This run uses the IHP SG13G2 PDK with a modified .lib file. The gates' delay, capacitance and power values were changed, so the results differ from those of the original IHP SG13G2. The other PDK files (.lef, .gds, wire RC) are unchanged.

`src/rtl/prog3_mult_engine_if.sv`:
```
// Start/done handshake and byte-wide data-memory port of the program-3 multiply engine.
// The engine takes the slave side; the initiator/memory owner takes the master side.
interface prog3_mult_engine_if #(
  parameter int AW = 8
);
  logic          start;
  logic          done;
  logic [AW-1:0] mem_addr;
  logic [7:0]    mem_rdata;
  logic [7:0]    mem_wdata;
  logic          mem_we;

  modport master (
    output start, mem_rdata,
    input  done, mem_addr, mem_wdata, mem_we
  );

  modport slave (
    input  start, mem_rdata,
    output done, mem_addr, mem_wdata, mem_we
  );
endinterface

```
`src/rtl/prog3_mult_engine.sv`:
```
// Program-3 engine: loads 16 signed 16-bit operand pairs, radix-2 Booth multiplies each pair,
// and stores the 32-bit products big-endian; 25 cycles per pair, launched by start falling.
module prog3_mult_engine #(
  parameter int NUM_PAIRS = 16,
  parameter int OPND_BASE = 0,
  parameter int PROD_BASE = 64,
  parameter int AW        = 8
) (
  input  logic                 clk,
  input  logic                 rst_n,
  prog3_mult_engine_if.slave   bus
);

  localparam int JW = (NUM_PAIRS > 1) ? $clog2(NUM_PAIRS) : 1;

  typedef enum logic [2:0] {
    S_IDLE, S_LOAD, S_MUL, S_STORE, S_NEXT, S_DONE
  } state_t;

  state_t        r_state;
  state_t        w_state_next;
  logic          r_armed;
  logic [JW-1:0] r_j;
  logic [3:0]    r_k;
  logic [23:0]   r_ab;      // last three operand bytes; B lives in [15:0] during MUL
  logic [32:0]   r_acc;     // {17-bit Booth high half, 16-bit multiplier/low half}
  logic          r_q1;
  logic [23:0]   w_ab_next;
  logic [16:0]   w_mcand;
  logic [16:0]   w_sum;
  logic          w_last_j;

  assign w_ab_next = {r_ab[15:0], bus.mem_rdata};
  assign w_mcand   = {r_ab[15], r_ab[15:0]};
  assign w_last_j  = (r_j == JW'(NUM_PAIRS - 1));

  // State register.
  // NOTE: sequential state uses non-blocking assignments so every flop samples pre-edge values.
  always_ff @(posedge clk or negedge rst_n) begin
    if (!rst_n) r_state <= S_IDLE;
    else        r_state <= w_state_next;
  end

  // Next-state logic; start only matters in IDLE and DONE.
  // NOTE: a default assignment first keeps every path assigned, so no latch is inferred.
  always_comb begin
    w_state_next = r_state;
    unique case (r_state)
      S_IDLE:  if (r_armed && !bus.start) w_state_next = S_LOAD;
      S_LOAD:  if (r_k == 4'd3)           w_state_next = S_MUL;
      S_MUL:   if (r_k == 4'd15)          w_state_next = S_STORE;
      S_STORE: if (r_k == 4'd3)           w_state_next = S_NEXT;
      S_NEXT:  w_state_next = w_last_j ? S_DONE : S_LOAD;
      S_DONE:  if (bus.start)             w_state_next = S_IDLE;
      default: w_state_next = S_IDLE;
    endcase
  end

  // Output decode from registered state only.
  always_comb begin
    bus.mem_addr  = '0;
    bus.mem_we    = 1'b0;
    bus.mem_wdata = '0;
    bus.done      = 1'b0;
    unique case (r_state)
      S_LOAD: bus.mem_addr = AW'(OPND_BASE + 4 * int'(r_j) + int'(r_k));
      S_STORE: begin
        bus.mem_we   = 1'b1;
        bus.mem_addr = AW'(PROD_BASE + 4 * int'(r_j) + int'(r_k));
        unique case (r_k[1:0])
          2'd0:    bus.mem_wdata = r_acc[31:24];
          2'd1:    bus.mem_wdata = r_acc[23:16];
          2'd2:    bus.mem_wdata = r_acc[15:8];
          default: bus.mem_wdata = r_acc[7:0];
        endcase
      end
      S_DONE:  bus.done = 1'b1;
      default: ;
    endcase
  end

  // Booth add/subtract selected by the current multiplier bit and the bit shifted out last.
  always_comb begin
    w_sum = r_acc[32:16];
    unique case ({r_acc[0], r_q1})
      2'b01:   w_sum = r_acc[32:16] + w_mcand;
      2'b10:   w_sum = r_acc[32:16] - w_mcand;
      default: w_sum = r_acc[32:16];
    endcase
  end

  // Arming: any sampled start=1 in IDLE or DONE arms; the first start=0 while armed launches.
  always_ff @(posedge clk or negedge rst_n) begin
    if (!rst_n) r_armed <= 1'b0;
    else        r_armed <= bus.start && (r_state == S_IDLE || r_state == S_DONE);
  end

  // Counters and datapath.
  always_ff @(posedge clk or negedge rst_n) begin
    if (!rst_n) begin
      r_j   <= '0;
      r_k   <= '0;
      r_ab  <= '0;
      r_acc <= '0;
      r_q1  <= 1'b0;
    end else begin
      if (w_state_next != r_state)                       r_k <= '0;
      else if (r_state inside {S_LOAD, S_MUL, S_STORE})  r_k <= r_k + 4'd1;

      if (r_state == S_IDLE)                 r_j <= '0;
      else if (r_state == S_NEXT && !w_last_j) r_j <= r_j + JW'(1);

      unique case (r_state)
        S_LOAD: begin
          r_ab <= w_ab_next;
          if (r_k == 4'd3) begin
            r_acc <= {17'd0, r_ab[23:8]};
            r_q1  <= 1'b0;
          end
        end
        S_MUL: begin
          r_acc <= {w_sum[16], w_sum, r_acc[15:1]};
          r_q1  <= r_acc[0];
        end
        default: ;
      endcase
    end
  end

endmodule

```
`src/flat_wrapper.sv`:
```
// flat-port wrapper written by rule: the top's interface ports become plain ports
module prog3_mult_engine_flat 
#(
  parameter int NUM_PAIRS = 16,
  parameter int OPND_BASE = 0,
  parameter int PROD_BASE = 64,
  parameter int AW        = 8
)
  (clk, rst_n, bus_start, bus_mem_rdata, bus_done, bus_mem_addr, bus_mem_wdata, bus_mem_we);
  prog3_mult_engine_if #(.AW(AW)) bus_i ();
  input  logic clk;
  input  logic rst_n;
  input wire logic [$bits(bus_i.start)-1:0] bus_start;
  input wire logic [$bits(bus_i.mem_rdata)-1:0] bus_mem_rdata;
  output wire logic [$bits(bus_i.done)-1:0] bus_done;
  output wire logic [$bits(bus_i.mem_addr)-1:0] bus_mem_addr;
  output wire logic [$bits(bus_i.mem_wdata)-1:0] bus_mem_wdata;
  output wire logic [$bits(bus_i.mem_we)-1:0] bus_mem_we;
  assign bus_i.start = bus_start;
  assign bus_i.mem_rdata = bus_mem_rdata;
  assign bus_done = bus_i.done;
  assign bus_mem_addr = bus_i.mem_addr;
  assign bus_mem_wdata = bus_i.mem_wdata;
  assign bus_mem_we = bus_i.mem_we;
  prog3_mult_engine #(.NUM_PAIRS(NUM_PAIRS), .OPND_BASE(OPND_BASE), .PROD_BASE(PROD_BASE), .AW(AW)) u_core (.clk(clk), .rst_n(rst_n), .bus(bus_i));
endmodule
```
`config.mk`:
```
export PLATFORM = ihp-sg13g2
export DESIGN_NAME = prog3_mult_engine_flat
export DESIGN_NICKNAME = d
export VERILOG_FILES = /design/src/rtl/prog3_mult_engine_if.sv /design/src/rtl/prog3_mult_engine.sv /design/src/flat_wrapper.sv
export SDC_FILE = /design/constraint.sdc
export NUM_CORES = 1
export LEC_CHECK = 0
export ABC_AREA = 1
export BUFFER_PORTS_ARGS = -buffer_cell sg13g2_buf_2
export CORE_ASPECT_RATIO = 0.5
export CORE_MARGIN = 20
export CORE_UTILIZATION = 45
export DETAILED_ROUTE_END_ITERATION = 12
export LIB_FILES = /design/modified/sg13g2_stdcell_typ_1p20V_25C.lib
export PLACE_DENSITY = 0.65
export SYNTH_ARGS = -nofsm -noshare
export SYNTH_HDL_FRONTEND = slang
export SYNTH_SLANG_ARGS = --single-unit
export TNS_END_PERCENT = 100
```
`constraint.sdc`:
```
create_clock -name clk -period 5.55 [get_ports clk]
set_input_delay 0.2775 -clock clk [delete_from_list [all_inputs] [get_ports clk]]
set_output_delay 0.2775 -clock clk [all_outputs]
set_load 0.01 [all_outputs]
```
`ihp-sg13g2_excerpts/config.mk`:
```
# From ihp-sg13g2/config.mk (excerpt)
# A value set with ?= is a default, which the design's own settings replace.
export DONT_USE_CELLS += \
sg13g2_lgcp_1 \
sg13g2_sighold \
sg13g2_slgcp_1 \
sg13g2_dfrbp_2
export CORE_MARGIN ?= 17.5
export PLACE_DENSITY ?= 0.65
export MIN_ROUTING_LAYER    ?= Metal2
export MAX_ROUTING_LAYER    ?= Metal5
```
`ihp-sg13g2_excerpts/tech.lef`:
```
# From ihp-sg13g2/lef/sg13g2_tech.lef (excerpt)
LAYER Metal2
  TYPE ROUTING ;
  DIRECTION VERTICAL ;
  PITCH 0.48 ;
  WIDTH 0.20 ;
END Metal2
LAYER Metal3
  TYPE ROUTING ;
  DIRECTION HORIZONTAL ;
  PITCH 0.42 ;
  WIDTH 0.20 ;
END Metal3
LAYER Metal4
  TYPE ROUTING ;
  DIRECTION VERTICAL ;
  PITCH 0.48 ;
  WIDTH 0.20 ;
END Metal4
LAYER Metal5
  TYPE ROUTING ;
  DIRECTION HORIZONTAL ;
  PITCH 0.42 ;
  WIDTH 0.20 ;
END Metal5
# From ihp-sg13g2/lef/sg13g2_stdcell.lef (excerpt)
SITE CoreSite
  CLASS CORE ;
  SIZE 0.48 BY 3.78 ;
END CoreSite
```
`ihp-sg13g2_excerpts/setRC.tcl`:
```
# From ihp-sg13g2/setRC.tcl (excerpt)
# kohm/um and pF/um, for estimates until the routed wires are extracted.
set_layer_rc -layer Metal2 -resistance 2.53519E-03 -capacitance 1.69121E-04
set_layer_rc -layer Metal3 -resistance 1.54329E-03 -capacitance 1.82832E-04
set_layer_rc -layer Metal4 -resistance 6.31424E-04 -capacitance 1.66454E-04
set_layer_rc -layer Metal5 -resistance 6.84051E-04 -capacitance 8.57431E-05
set_wire_rc -signal -resistance 2.07259E-03 -capacitance 1.73072E-04
set_wire_rc -clock -resistance 2.48603E-03 -capacitance 1.44812E-04
```
`ihp-sg13g2_excerpts/modified/cells.lib`:
```
/* modified .lib (not the original values) */
/* An excerpt, not the whole library; the values are the modified ones that the flow read. It holds,
   for a selection of cell families, the type with the most total area after synthesis. Some cells
   of the worst setup path after layout are included. Some of that path's arcs have their delay
   table, with only the index points near the path's slews and loads. The other tables are samples,
   cut to their first index points. Other cells, attributes and tables are omitted. */
/* /design/modified/sg13g2_stdcell_typ_1p20V_25C.lib (modified) */
library (sg13g2_stdcell_typ_1p20V_25C) {
  delay_model : table_lookup;
  capacitive_load_unit (1,pf);
  leakage_power_unit : "1pW";
  time_unit : "1ns";
  voltage_unit : "1V";
  nom_voltage : 1.2;
  power_lut_template (POWER_7x7ds1) {
    variable_1 : input_transition_time;
    variable_2 : total_output_net_capacitance;
  }
  lu_table_template (TIMING_DELAY_7x7ds1) {
    variable_1 : input_net_transition;
    variable_2 : total_output_net_capacitance;
  }
  power_lut_template (passive_POWER_7x1ds1) {
    variable_1 : input_transition_time;
  }
  cell (sg13g2_a21oi_1) {
    area : 9.072;
    cell_leakage_power : 121.346;
    pin (Y) {
      direction : "output";
      function : "!((A1*A2)+B1)";
      max_capacitance : 0.3;
      timing () {
        related_pin : "A2";
        timing_sense : negative_unate;
        timing_type : combinational;
        cell_rise (TIMING_DELAY_7x7ds1) {
          index_1 ("0.0966, 0.174, 0.3294");
          index_2 ("0.001, 0.0234");
          values ( \
            "0.117206, 0.309688", \
            "0.141192, 0.348941", \
            "0.172528, 0.418145" \
          );
        }
      }
      internal_power () {
        related_pin : "B1";
        rise_power (POWER_7x7ds1) {
          index_1 ("0.0186, 0.0966");
          index_2 ("0.001, 0.0234");
          values ( \
            "0.00244731, 0.00293559", \
            "0.00238244, 0.00266401" \
          );
        }
      }
    }
    pin (A1) {
      direction : "input";
      capacitance : 0.00400851;
    }
    pin (A2) {
      direction : "input";
      capacitance : 0.00405582;
    }
    pin (B1) {
      direction : "input";
      capacitance : 0.00382813;
    }
  }
  cell (sg13g2_and2_1) {
    area : 9.072;
    cell_leakage_power : 93.5748;
    pin (X) {
      direction : "output";
      function : "(A*B)";
      max_capacitance : 0.3;
      timing () {
        related_pin : "A";
        timing_sense : positive_unate;
        timing_type : combinational;
        cell_rise (TIMING_DELAY_7x7ds1) {
          index_1 ("0.0186, 0.0966");
          index_2 ("0.001, 0.0234");
          values ( \
            "0.0749162, 0.152643", \
            "0.111291, 0.190117" \
          );
        }
      }
    }
    pin (A) {
      direction : "input";
      capacitance : 0.00259341;
    }
    pin (B) {
      direction : "input";
      capacitance : 0.00258684;
    }
  }
  cell (sg13g2_buf_1) {
    area : 7.2576;
    cell_leakage_power : 144.515;
    pin (X) {
      direction : "output";
      function : "A";
      max_capacitance : 0.3;
      timing () {
        related_pin : "A";
        timing_sense : positive_unate;
        timing_type : combinational;
        cell_rise (TIMING_DELAY_7x7ds1) {
          index_1 ("0.174, 0.3294, 0.6408");
          index_2 ("0.039, 0.0648");
          values ( \
            "0.353666, 0.47236", \
            "0.406207, 0.524365", \
            "0.481993, 0.600001" \
          );
        }
      }
    }
    pin (A) {
      direction : "input";
      capacitance : 0.00276134;
    }
  }
  cell (sg13g2_dfrbpq_1) {
    area : 48.9888;
    cell_leakage_power : 678.986;
    pin (Q) {
      direction : "output";
      function : "IQ";
      max_capacitance : 0.3;
      timing () {
        related_pin : "CLK";
        timing_sense : non_unate;
        timing_type : rising_edge;
        cell_rise (TIMING_DELAY_7x7ds1) {
          index_1 ("0.0186, 0.0966, 0.174");
          index_2 ("0.001, 0.0234, 0.039");
          values ( \
            "0.24541, 0.347843, 0.415849", \
            "0.304396, 0.407732, 0.47592", \
            "0.344697, 0.447843, 0.516013" \
          );
        }
      }
    }
    pin (CLK) {
      direction : "input";
      capacitance : 0.00354519;
      internal_power () {
        rise_power (passive_POWER_7x1ds1) {
          index_1 ("0.0186, 0.0966, 0.174");
          values ( \
            "0.0104945, 0.0101275, 0.0101526" \
          );
        }
      }
    }
    pin (D) {
      direction : "input";
      capacitance : 0.00181711;
    }
    pin (RESET_B) {
      direction : "input";
      capacitance : 0.00651092;
    }
    ff (IQ,IQN) {
      clear : "RESET_B'";
      clocked_on : "CLK";
      next_state : "D";
    }
  }
  cell (sg13g2_inv_1) {
    area : 5.4432;
    cell_leakage_power : 65.5233;
    pin (Y) {
      direction : "output";
      function : "!(A)";
      max_capacitance : 0.3;
    }
    pin (A) {
      direction : "input";
      capacitance : 0.00326889;
    }
  }
  cell (sg13g2_inv_8) {
    area : 18.144;
    pin (Y) {
      direction : "output";
      function : "!(A)";
      max_capacitance : 2.4;
      timing () {
        related_pin : "A";
        timing_sense : negative_unate;
        timing_type : combinational;
        cell_fall (TIMING_DELAY_7x7ds1) {
          index_1 ("0.3294, 0.6408");
          index_2 ("0.001, 0.1872");
          values ( \
            "0.089692, 0.376858", \
            "0.113466, 0.516377" \
          );
        }
      }
    }
    pin (A) {
      direction : "input";
      capacitance : 0.0255938;
    }
  }
  cell (sg13g2_mux2_1) {
    area : 18.144;
    cell_leakage_power : 221.705;
    pin (X) {
      direction : "output";
      function : "(!S*A0)+(S*A1)";
      max_capacitance : 0.3;
      timing () {
        related_pin : "A0";
        timing_sense : positive_unate;
        timing_type : combinational;
        cell_rise (TIMING_DELAY_7x7ds1) {
          index_1 ("0.0186, 0.0966, 0.174");
          index_2 ("0.001, 0.0234, 0.039");
          values ( \
            "0.148526, 0.281291, 0.364743", \
            "0.215291, 0.348682, 0.432315", \
            "0.260725, 0.395794, 0.479696" \
          );
        }
      }
    }
    pin (A0) {
      direction : "input";
      capacitance : 0.00386496;
    }
    pin (A1) {
      direction : "input";
      capacitance : 0.00400961;
    }
    pin (S) {
      direction : "input";
      capacitance : 0.00701993;
    }
  }
  cell (sg13g2_nand2_1) {
    area : 7.2576;
    cell_leakage_power : 89.3702;
    pin (Y) {
      direction : "output";
      function : "!(A*B)";
      max_capacitance : 0.3;
      timing () {
        related_pin : "A";
        timing_sense : negative_unate;
        timing_type : combinational;
        cell_rise (TIMING_DELAY_7x7ds1) {
          index_1 ("0.0186, 0.0966");
          index_2 ("0.001, 0.0234, 0.039");
          values ( \
            "0.0406652, 0.15548, 0.232872", \
            "0.078233, 0.231828, 0.311981" \
          );
        }
      }
    }
    pin (A) {
      direction : "input";
      capacitance : 0.00398258;
    }
    pin (B) {
      direction : "input";
      capacitance : 0.00410981;
    }
  }
  cell (sg13g2_nor2_1) {
    area : 7.2576;
    cell_leakage_power : 77.9481;
    pin (Y) {
      direction : "output";
      function : "!(A+B)";
      max_capacitance : 0.3;
      timing () {
        related_pin : "B";
        timing_sense : negative_unate;
        timing_type : combinational;
        cell_fall (TIMING_DELAY_7x7ds1) {
          index_1 ("0.0966, 0.174");
          index_2 ("0.001, 0.0234");
          values ( \
            "0.048812, 0.135353", \
            "0.0616343, 0.174197" \
          );
        }
      }
      internal_power () {
        related_pin : "B";
        rise_power (POWER_7x7ds1) {
          index_1 ("0.0186, 0.0966, 0.174");
          index_2 ("0.001, 0.0234, 0.039");
          values ( \
            "0.00184645, 0.0021918, 0.00219388", \
            "0.00177749, 0.00198243, 0.00201179", \
            "0.00190487, 0.00196415, 0.00197988" \
          );
        }
      }
    }
    pin (A) {
      direction : "input";
      capacitance : 0.00294946;
    }
    pin (B) {
      direction : "input";
      capacitance : 0.00283149;
    }
  }
  cell (sg13g2_o21ai_1) {
    area : 9.072;
    cell_leakage_power : 115.242;
    pin (Y) {
      direction : "output";
      function : "!((A1+A2)*B1)";
      max_capacitance : 0.3;
      timing () {
        related_pin : "A1";
        timing_sense : negative_unate;
        timing_type : combinational;
        cell_rise (TIMING_DELAY_7x7ds1) {
          index_1 ("0.0186, 0.0966");
          index_2 ("0.001, 0.0234, 0.039");
          values ( \
            "0.12633, 0.422655, 0.62556", \
            "0.180208, 0.4839, 0.68734" \
          );
        }
      }
    }
    pin (A1) {
      direction : "input";
      capacitance : 0.00380985;
    }
    pin (A2) {
      direction : "input";
      capacitance : 0.00377488;
    }
    pin (B1) {
      direction : "input";
      capacitance : 0.00362688;
    }
  }
  cell (sg13g2_or2_1) {
    area : 9.072;
    cell_leakage_power : 142.47;
    pin (X) {
      direction : "output";
      function : "(A+B)";
      max_capacitance : 0.3;
      timing () {
        related_pin : "A";
        timing_sense : positive_unate;
        timing_type : combinational;
        cell_rise (TIMING_DELAY_7x7ds1) {
          index_1 ("0.0186, 0.0966");
          index_2 ("0.001, 0.0234, 0.039");
          values ( \
            "0.0817317, 0.177394, 0.240372", \
            "0.135619, 0.232041, 0.295095" \
          );
        }
      }
    }
    pin (A) {
      direction : "input";
      capacitance : 0.00246875;
    }
    pin (B) {
      direction : "input";
      capacitance : 0.00229712;
    }
  }
  cell (sg13g2_xnor2_1) {
    area : 14.5152;
    cell_leakage_power : 122.703;
    pin (Y) {
      direction : "output";
      function : "!(A^B)";
      max_capacitance : 0.3;
      timing () {
        related_pin : "B";
        timing_sense : non_unate;
        timing_type : combinational;
        cell_rise (TIMING_DELAY_7x7ds1) {
          index_1 ("0.0966, 0.174");
          index_2 ("0.001, 0.0234, 0.039");
          values ( \
            "0.0860006, 0.246494, 0.349451", \
            "0.106233, 0.285567, 0.389628" \
          );
        }
      }
    }
    pin (A) {
      direction : "input";
      capacitance : 0.00545314;
    }
    pin (B) {
      direction : "input";
      capacitance : 0.00493566;
    }
  }
}
```
Results with the modified .lib:
# Word-level counts from Yosys, hierarchy flattened
# Cells that the tools add are included.
[totals]
ff_bits = 70
latch_bits = 0
ram_bits = 0
mem_bits_ro = 0
wordCells = 62
n_memories = 0
[classes]
n_addsub = 7
mul = 0
div_mod_pow = 0
n_lt_le_gt_ge = 0
n_eq_ne = 14
n_shift = 0
n_mux = 21
n_bitwise = 0
n_reduce_logical = 13
[ops]
columns = ["operator", "count"]
rows = [
  ["one-hot mux 33 bit (2 select lines)", 1],
  ["one-hot mux 17 bit (2 select lines)", 1],
  ["two-way mux 33 bit", 1],
  ["one-hot mux 8 bit (3 select lines)", 1],
  ["two-way mux 3 bit", 6],
  ["one-hot mux 3 bit (6 select lines)", 1],
  ["adder 17 bit", 1],
  ["subtractor 17 bit", 1],
  ["two-way mux 4 bit", 4],
  ["one-hot mux 8 bit (2 select lines)", 1],
  ["adder 4 x 1 -> 4 bit, second input constant", 2],
  ["adder 7 x 6 -> 8 bit, first input constant", 1],
  ["adder 8 x 5 -> 8 bit", 1],
  ["== test 4 bit, second input constant", 2],
  ["two-way mux 8 bit", 1],
  ["adder 6 x 4 -> 7 bit", 1],
  ["== test 3 x 2 -> 1 bit, second input constant", 2],
  ["== test 3 bit, second input constant", 2],
  ["nonzero test 2 bit", 3],
  ["== test 2 x 1 -> 1 bit, second input constant", 2],
  ["== test 2 bit, second input constant", 2],
  ["== test 4 x 2 -> 1 bit, second input constant", 1],
  ["== test 3 x 1 -> 1 bit, second input constant", 1],
  ["logical AND 1 bit", 3],
  ["other kinds (10)", 13],
]

# Depth between registers and ports, before layout
[logic_depth]
ltp_word = 6
mapped_depth = 26
depth_no_buf = 26

# Least setup slack after synthesis
# No wires, ideal clock.
[synth_timing]
path_kind = "register -> register"
from = "register u_core.r_acc[0]"
to = "register u_core.r_acc[31]"
setup_time_ns = 0.196
t_arrival_ns = 2.471
path_slack_ns = 2.884
stages_incl_launch_ff = 25
n_path_buf = 1
period_less_slack_ns = 2.666
path_cell_list = "dfrbpq_1 inv_2 nor2_2 buf_8 nor2_1 xnor2_1 xnor2_1 nor3_2 nor2_1 nor2b_1 nor3_1 nor3_2 nor2b_2 nor3_2 nor2b_2 nor3_2 nor2b_2 nor3_2 nor2b_1 nor3_2 nor2b_1 nor2b_1 nor2b_1 nor2_1 inv_1"
[synth_between]
elab_chain_cells = 3
[synth_rtl]
columns = ["element", "line_no", "text"]
rows = [
  ["start: declaration", "prog3_mult_engine.sv:26", "logic [32:0] r_acc;"],
  ["start signal: assignment", "prog3_mult_engine.sv:117", "r_acc <= {17'd0, r_ab[23:8]};"],
  ["start signal: assignment", "prog3_mult_engine.sv:122", "r_acc <= {w_sum[16], w_sum, r_acc[15:1]};"],
  ["== test 2 bit / == test 2 x 1 -> 1 bit (equally long branches)", "prog3_mult_engine.sv:85", "unique case ({r_acc[0], r_q1})"],
  ["one-hot mux 17 bit (2 select lines) *", "prog3_mult_engine.sv:85", ""],
  ["one-hot mux 33 bit (2 select lines) *", "prog3_mult_engine.sv:113", "unique case (r_state)"],
]
# Mark *: on every way between the ends. The rest lies on a longest branch, timed or not.
# A chain may end at the register's enable or synchronous reset.

# Worst setup path after layout
# Same ends and word-level chain as after synthesis.

# The excerpt's cells in the synthesized netlist
[synth_cells_by_type]
columns = ["cell", "count", "total_area_um2"]
rows = [
  ["dfrbpq_1", 69, 3380.2],
  ["nor2_1", 144, 1045.1],
  ["a21oi_1", 90, 816.5],
  ["inv_1", 73, 397.4],
  ["xnor2_1", 17, 246.8],
  ["and2_1", 19, 172.4],
  ["o21ai_1", 18, 163.3],
  ["buf_1", 15, 108.9],
  ["or2_1", 11, 99.8],
  ["nand2_1", 6, 43.5],
  ["mux2_1", 2, 36.3],
  ["inv_8", 1, 18.1],
  ["types not in the excerpt (19)", 129, 1418.1],
  ["total", 594, 7946.3],
]

# Cell delays on the worst setup path of the routed design
# With extracted wires. A load is pins plus wire; the timer also models wire resistance, so a delay can differ from the table's value at that load.
[layout_path_start]
path_kind = "register -> register"
launch_clock_arrival_ns = 0.5816
[layout_path_arcs]
columns = ["cell", "arc", "edge_in_out", "wire_delay_in_ns", "input_transition_ns", "fanout", "output_load_pF", "arc_delay_ns"]
rows = [
  ["dfrbpq_1", "CLK to Q", "rise to rise", 0.0000, 0.0589, 4, 0.0228, 0.3762],
  ["inv_2", "A to Y", "rise to fall", 0.0001, 0.1559, 2, 0.0111, 0.1180],
  ["nor2_2", "B to Y", "fall to rise", 0.0000, 0.0816, 5, 0.0334, 0.1765],
  ["buf_1", "A to X", "rise to rise", 0.0008, 0.1742, 8, 0.0599, 0.4490],
  ["inv_8", "A to Y", "rise to fall", 0.0009, 0.4092, 6, 0.0345, 0.1528],
  ["a21oi_1", "A2 to Y", "fall to rise", 0.0002, 0.1233, 1, 0.0058, 0.1674],
  ["xnor2_1", "B to Y", "rise to rise", 0.0000, 0.1135, 2, 0.0122, 0.1726],
  ["nor2_1", "B to Y", "rise to fall", 0.0002, 0.1540, 3, 0.0164, 0.1306],
  ["nor2_1", "A to Y", "fall to rise", 0.0002, 0.1177, 2, 0.0088, 0.1341],
  ["nor2b_1", "B_N to Y", "rise to rise", 0.0001, 0.1081, 2, 0.0103, 0.1844],
  ["nor3_1", "C to Y", "rise to fall", 0.0001, 0.1188, 2, 0.0096, 0.0916],
  ["nor3_2", "C to Y", "fall to rise", 0.0001, 0.0620, 2, 0.0124, 0.1258],
  ["nor2b_2", "A to Y", "rise to fall", 0.0002, 0.1299, 2, 0.0107, 0.0717],
  ["nor3_2", "C to Y", "fall to rise", 0.0001, 0.0480, 2, 0.0096, 0.1069],
  ["nor2b_2", "A to Y", "rise to fall", 0.0000, 0.1163, 2, 0.0095, 0.0661],
  ["nor3_2", "C to Y", "fall to rise", 0.0000, 0.0437, 2, 0.0101, 0.1079],
  ["nor2b_2", "A to Y", "rise to fall", 0.0000, 0.1130, 2, 0.0095, 0.0654],
  ["nor3_2", "C to Y", "fall to rise", 0.0001, 0.0432, 2, 0.0085, 0.0994],
  ["nor2b_1", "A to Y", "rise to fall", 0.0001, 0.1065, 2, 0.0104, 0.0882],
  ["nor3_2", "C to Y", "fall to rise", 0.0001, 0.0616, 2, 0.0087, 0.1070],
  ["nor2b_1", "A to Y", "rise to fall", 0.0001, 0.1064, 1, 0.0035, 0.0605],
  ["nor2b_1", "A to Y", "fall to rise", 0.0000, 0.0390, 1, 0.0035, 0.0639],
  ["nor2b_1", "A to Y", "rise to fall", 0.0000, 0.0568, 1, 0.0055, 0.0511],
  ["nor2_1", "B to Y", "fall to rise", 0.0000, 0.0365, 1, 0.0037, 0.0645],
  ["inv_1", "A to Y", "rise to fall", 0.0000, 0.0740, 1, 0.0024, 0.0712],
]
[layout_capture]
t_arrival_ns = 3.8880
required_time_ns = 5.9592
path_slack_ns = 2.0712

Results with the modified .lib:
==> metrics.md <==
| Metric | Value |
|---|---|
| Initial antenna violation count | `0` |
| Top-area cell type share of the netlist area | `0.425` |
| Global Route Usage Sum | `0.0721` |
| DR iter-0 viols | `172` |
| Die area | `0.0305 mm²` |
| Die X | `228 µm` |
| Worst Path Max Fanout | `8` |
| Routability Congestion | `0.487` |
| Mapped Nets | `605` |
| Reg2reg path depth | `24` |
| Finish-stage setup viols | `0` |
| Final setup TNS | `0 ns` |
| Post-Syn Area | `0.00795 mm²` |
| Clock Latency Late Sink | `0.58 ns` |
| Final Net Count | `675` |
| Global-route wire length before repair | `25300 µm` |
| Core Box Area | `0.0170 mm²` |
| Row count | `24` |
| Failing checks | `max-fanout violations` |
| Drt drc | `0` |
| Initial Util | `0.467` |
| Slew margin rel. | `0.773` |
| Clk sink count | `69` |
| Arr. time, crit path | `3.89 ns` |
| Max-Cap Viols | `0` |
| Drt pass-1 iters | `4` |
| Port bufs | `28` |
| Tap Count | `0` |
| YS warnings | `1` |
| Detail Route Antenna Nets | `0` |
| CP Class | `flip-flop to flip-flop` |
| Setup Fix Bufs, Post-CTS | `0` |
| Antenna Cells | `0` |
| Maximum clock path buffer count | `2` |
| Flop and latch count out of synthesis | `69` |
| CTS tree | `built` |
| Dominant cell type by area after synthesis | `dfrbpq_1` |
| Final period util | `0.627` |
| Combinational group share of total power | `0.419` |
| Grt total ovfl | `0` |
| Register clock-pin slew on the reported worst setup and hold paths | `0.06 ns` |
| Power Internal | `1960 µW` |
| Placed Area | `0.00824 mm²` |
| Clock Tree Root | `buf_8` |
| Sequential cell area | `0.00338 mm²` |
| Vias/cell | `5.78` |
| Drt wl/cell | `23.0 µm` |
| Sequential Power Share | `0.349` |
| Final instance area | `0.00920 mm²` |
| Layout Utilization | `0.540` |
| Hold Path Class | `input port to async pin` |
| Fill cells | `1005` |
| RSZ-0062 raised after global routing | `false` |
| Pre-CTS setup slack | `2.11 ns` |
| Area contributors post-synth | `dfrbpq_1 43%, nor2_1 13%, a21oi_1 10%, inv_1 5.0%, nor3_1 3.8%` |
| Power per Cell Area | `338 mW/mm²` |
| Max-fanout violation count | `1` |
| Fmax | `287 MHz` |
| Final hold vios | `0` |
| Yosys cell types | `31` |
| CP Capture Type | `flip-flop` |
| Final Critical Period | `3.48 ns` |
| Die height | `134 µm` |
| Htree depth | `4` |
| Mapped Avg Cell Area | `13.4 µm²` |
| Register area share after synthesis | `0.425` |
| Psw | `1150 µW` |
| Switching share of power | `0.370` |
| DP Wirelength | `12200 µm` |
| Ports | `29` |
| Share of power burned in the clock network | `0.232` |
| Slew Viols, Final | `0` |
| Num CTS Buffers | `17` |
| Outcome | `finished, violations left` |
| Skew final | `0.00663 ns` |
| Vias | `3889` |
| Final WS setup | `2.07 ns` |
| Vias in the first global route | `4043` |
| Synth Instances | `594` |
| Routed wire length | `15500 µm` |
| Placed cells | `636` |
| Maximum vdd drop | `3.61 mV` |
| Leak | `0.410 µW` |
| Crit start category | `flip-flop` |
| Worst slew pin tran | `0.570 ns` |
| Final cell count without fillers | `673` |
| Largest net degree at the start of global routing | `17` |
| CP required | `5.96 ns` |
| P&R area growth vs syn | `15.8%` |
| Multi-input logic area | `0.00388 mm²` |
| Share of cells above drive strength 1 | `0.117` |
per-layer routing:
metal | global-route usage | wire length [µm] | share of wire
Metal2 | 0.168 | 7690 | 0.50
Metal4 | 0 | 292 | 0.019
Metal3 | 0.125 | 7480 | 0.48
Metal5 | 0 | 0 | 0
cell usage after synthesis, drive strengths merged:
library cell / number
nor2: 146
a21oi: 91
inv: 80
dfrbpq: 69
nor3: 48
nor2b: 33
buf: 22
a22oi: 21
and2: 19
o21ai: 18
xnor2: 17
or2: 11
nand2: 7
and3: 3
a21o: 2
mux2: 2
nand3: 2
xor2: 2
nand4: 1
cell usage in the layout (no fill, tap or decap), types with 2 or more instances in the layout:
cell type,count
buf_16,16
xnor2_1,17
inv_2,5
nor3_1,33
o21ai_1,18
nor3_2,15
inv_1,84
xor2_1,2
nor2b_1,28
buf_1,35
nor2_2,2
mux2_1,2
dfrbpq_1,69
a21oi_1,90
a22oi_1,21
nand2_1,6
nand3_1,2
and3_2,2
nor2_1,144
and2_1,19
a21o_1,2
dlygate4sd3_1,9
nor2b_2,5
or2_1,11
buf_2,29
logic make-up (layout without fill, tap and decap cells):
kind of cell,Yosys count,count (layout),share of synthesized area
and+or+nand+nor,270,270,0.292
AOI/OAI and AO/OA,132,132,0.157
buffers and inverters,102,181,0.0861
DFF,69,69,0.425
xor gates and xnor gates,19,19,0.0347
muxes,2,2,0.00457
worst max-delay path: stages, from the launching register on:
cell      delay [ns]
dfrbpq_1        0.38
inv_2           0.12
nor2_2          0.18
buf_1           0.45
inv_8           0.15
a21oi_1         0.17
xnor2_1         0.17
nor2_1          0.13
nor2_1          0.13
nor2b_1         0.18
nor3_1          0.09
nor3_2          0.13
nor2b_2         0.07
nor3_2          0.11
nor2b_2         0.07
nor3_2          0.11
nor2b_2         0.07
nor3_2          0.10
nor2b_1         0.09
nor3_2          0.11
nor2b_1         0.06
nor2b_1         0.06
nor2b_1         0.05
nor2_1          0.06
inv_1           0.07
layout make-up:
class	count	share of cell area
Multi-Input combinational cell	423	0.422
Sequential cell	69	0.367
Clock buffer	17	0.0815
Timing Repair Buffer	73	0.0722
Inverter	80	0.0503
Clock inverter	11	0.00651
sequential cells by signal (all words and copies together), names as in the netlist:
register	flops
u_core.r_acc	32
u_core.r_ab	24
u_core.r_j	4
u_core.r_k	4
u_core.r_state	3
u_core.r_armed	1
u_core.r_q1	1
power groups by stage:
stage / Combinational (µW) / Sequential, µW / Clock, µW
finish: 1300 / 1080 / 722
CTS: 1300 / 1090 / 732
global route: 1470 / 1110 / 753
global placement: 1270 / 1100 / 0
floorplan: 1060 / 1040 / 0
detailed placement: 1290 / 1100 / 0
final timing paths:
check	startpoint	to	slack (ns)
worst max-delay path	u_core.r_acc[0]	u_core.r_acc[31]	2.07
worst min-delay path	rst_n	u_core.r_acc[29]	0.14
worst max register to register	u_core.r_acc[0]	u_core.r_acc[31]	2.07
worst min register to register	u_core.r_ab[18]	u_core.r_ab[18]	0.49
max in group asynchronous	rst_n	u_core.r_ab[13]	3.87
min in group clk	u_core.r_ab[18]	u_core.r_ab[18]	0.49
what timing repair did:
item / CTS / global route
hold buffers: 9 / 0
gates resized for setup: 0 / 0
hold endpoints to repair: 9 / 0
metrics by stage:
step / hold WS [ns] / total power (µW)
after floorplan: 0.430 / 2090
after global routing: 0.117 / 3330
after CTS: 0.114 / 3120
after detailed placement: 0.458 / 2390
after global placement: 0.456 / 2360
final: 0.140 / 3110
No activity file was read; power rests on OpenSTA's default activity.
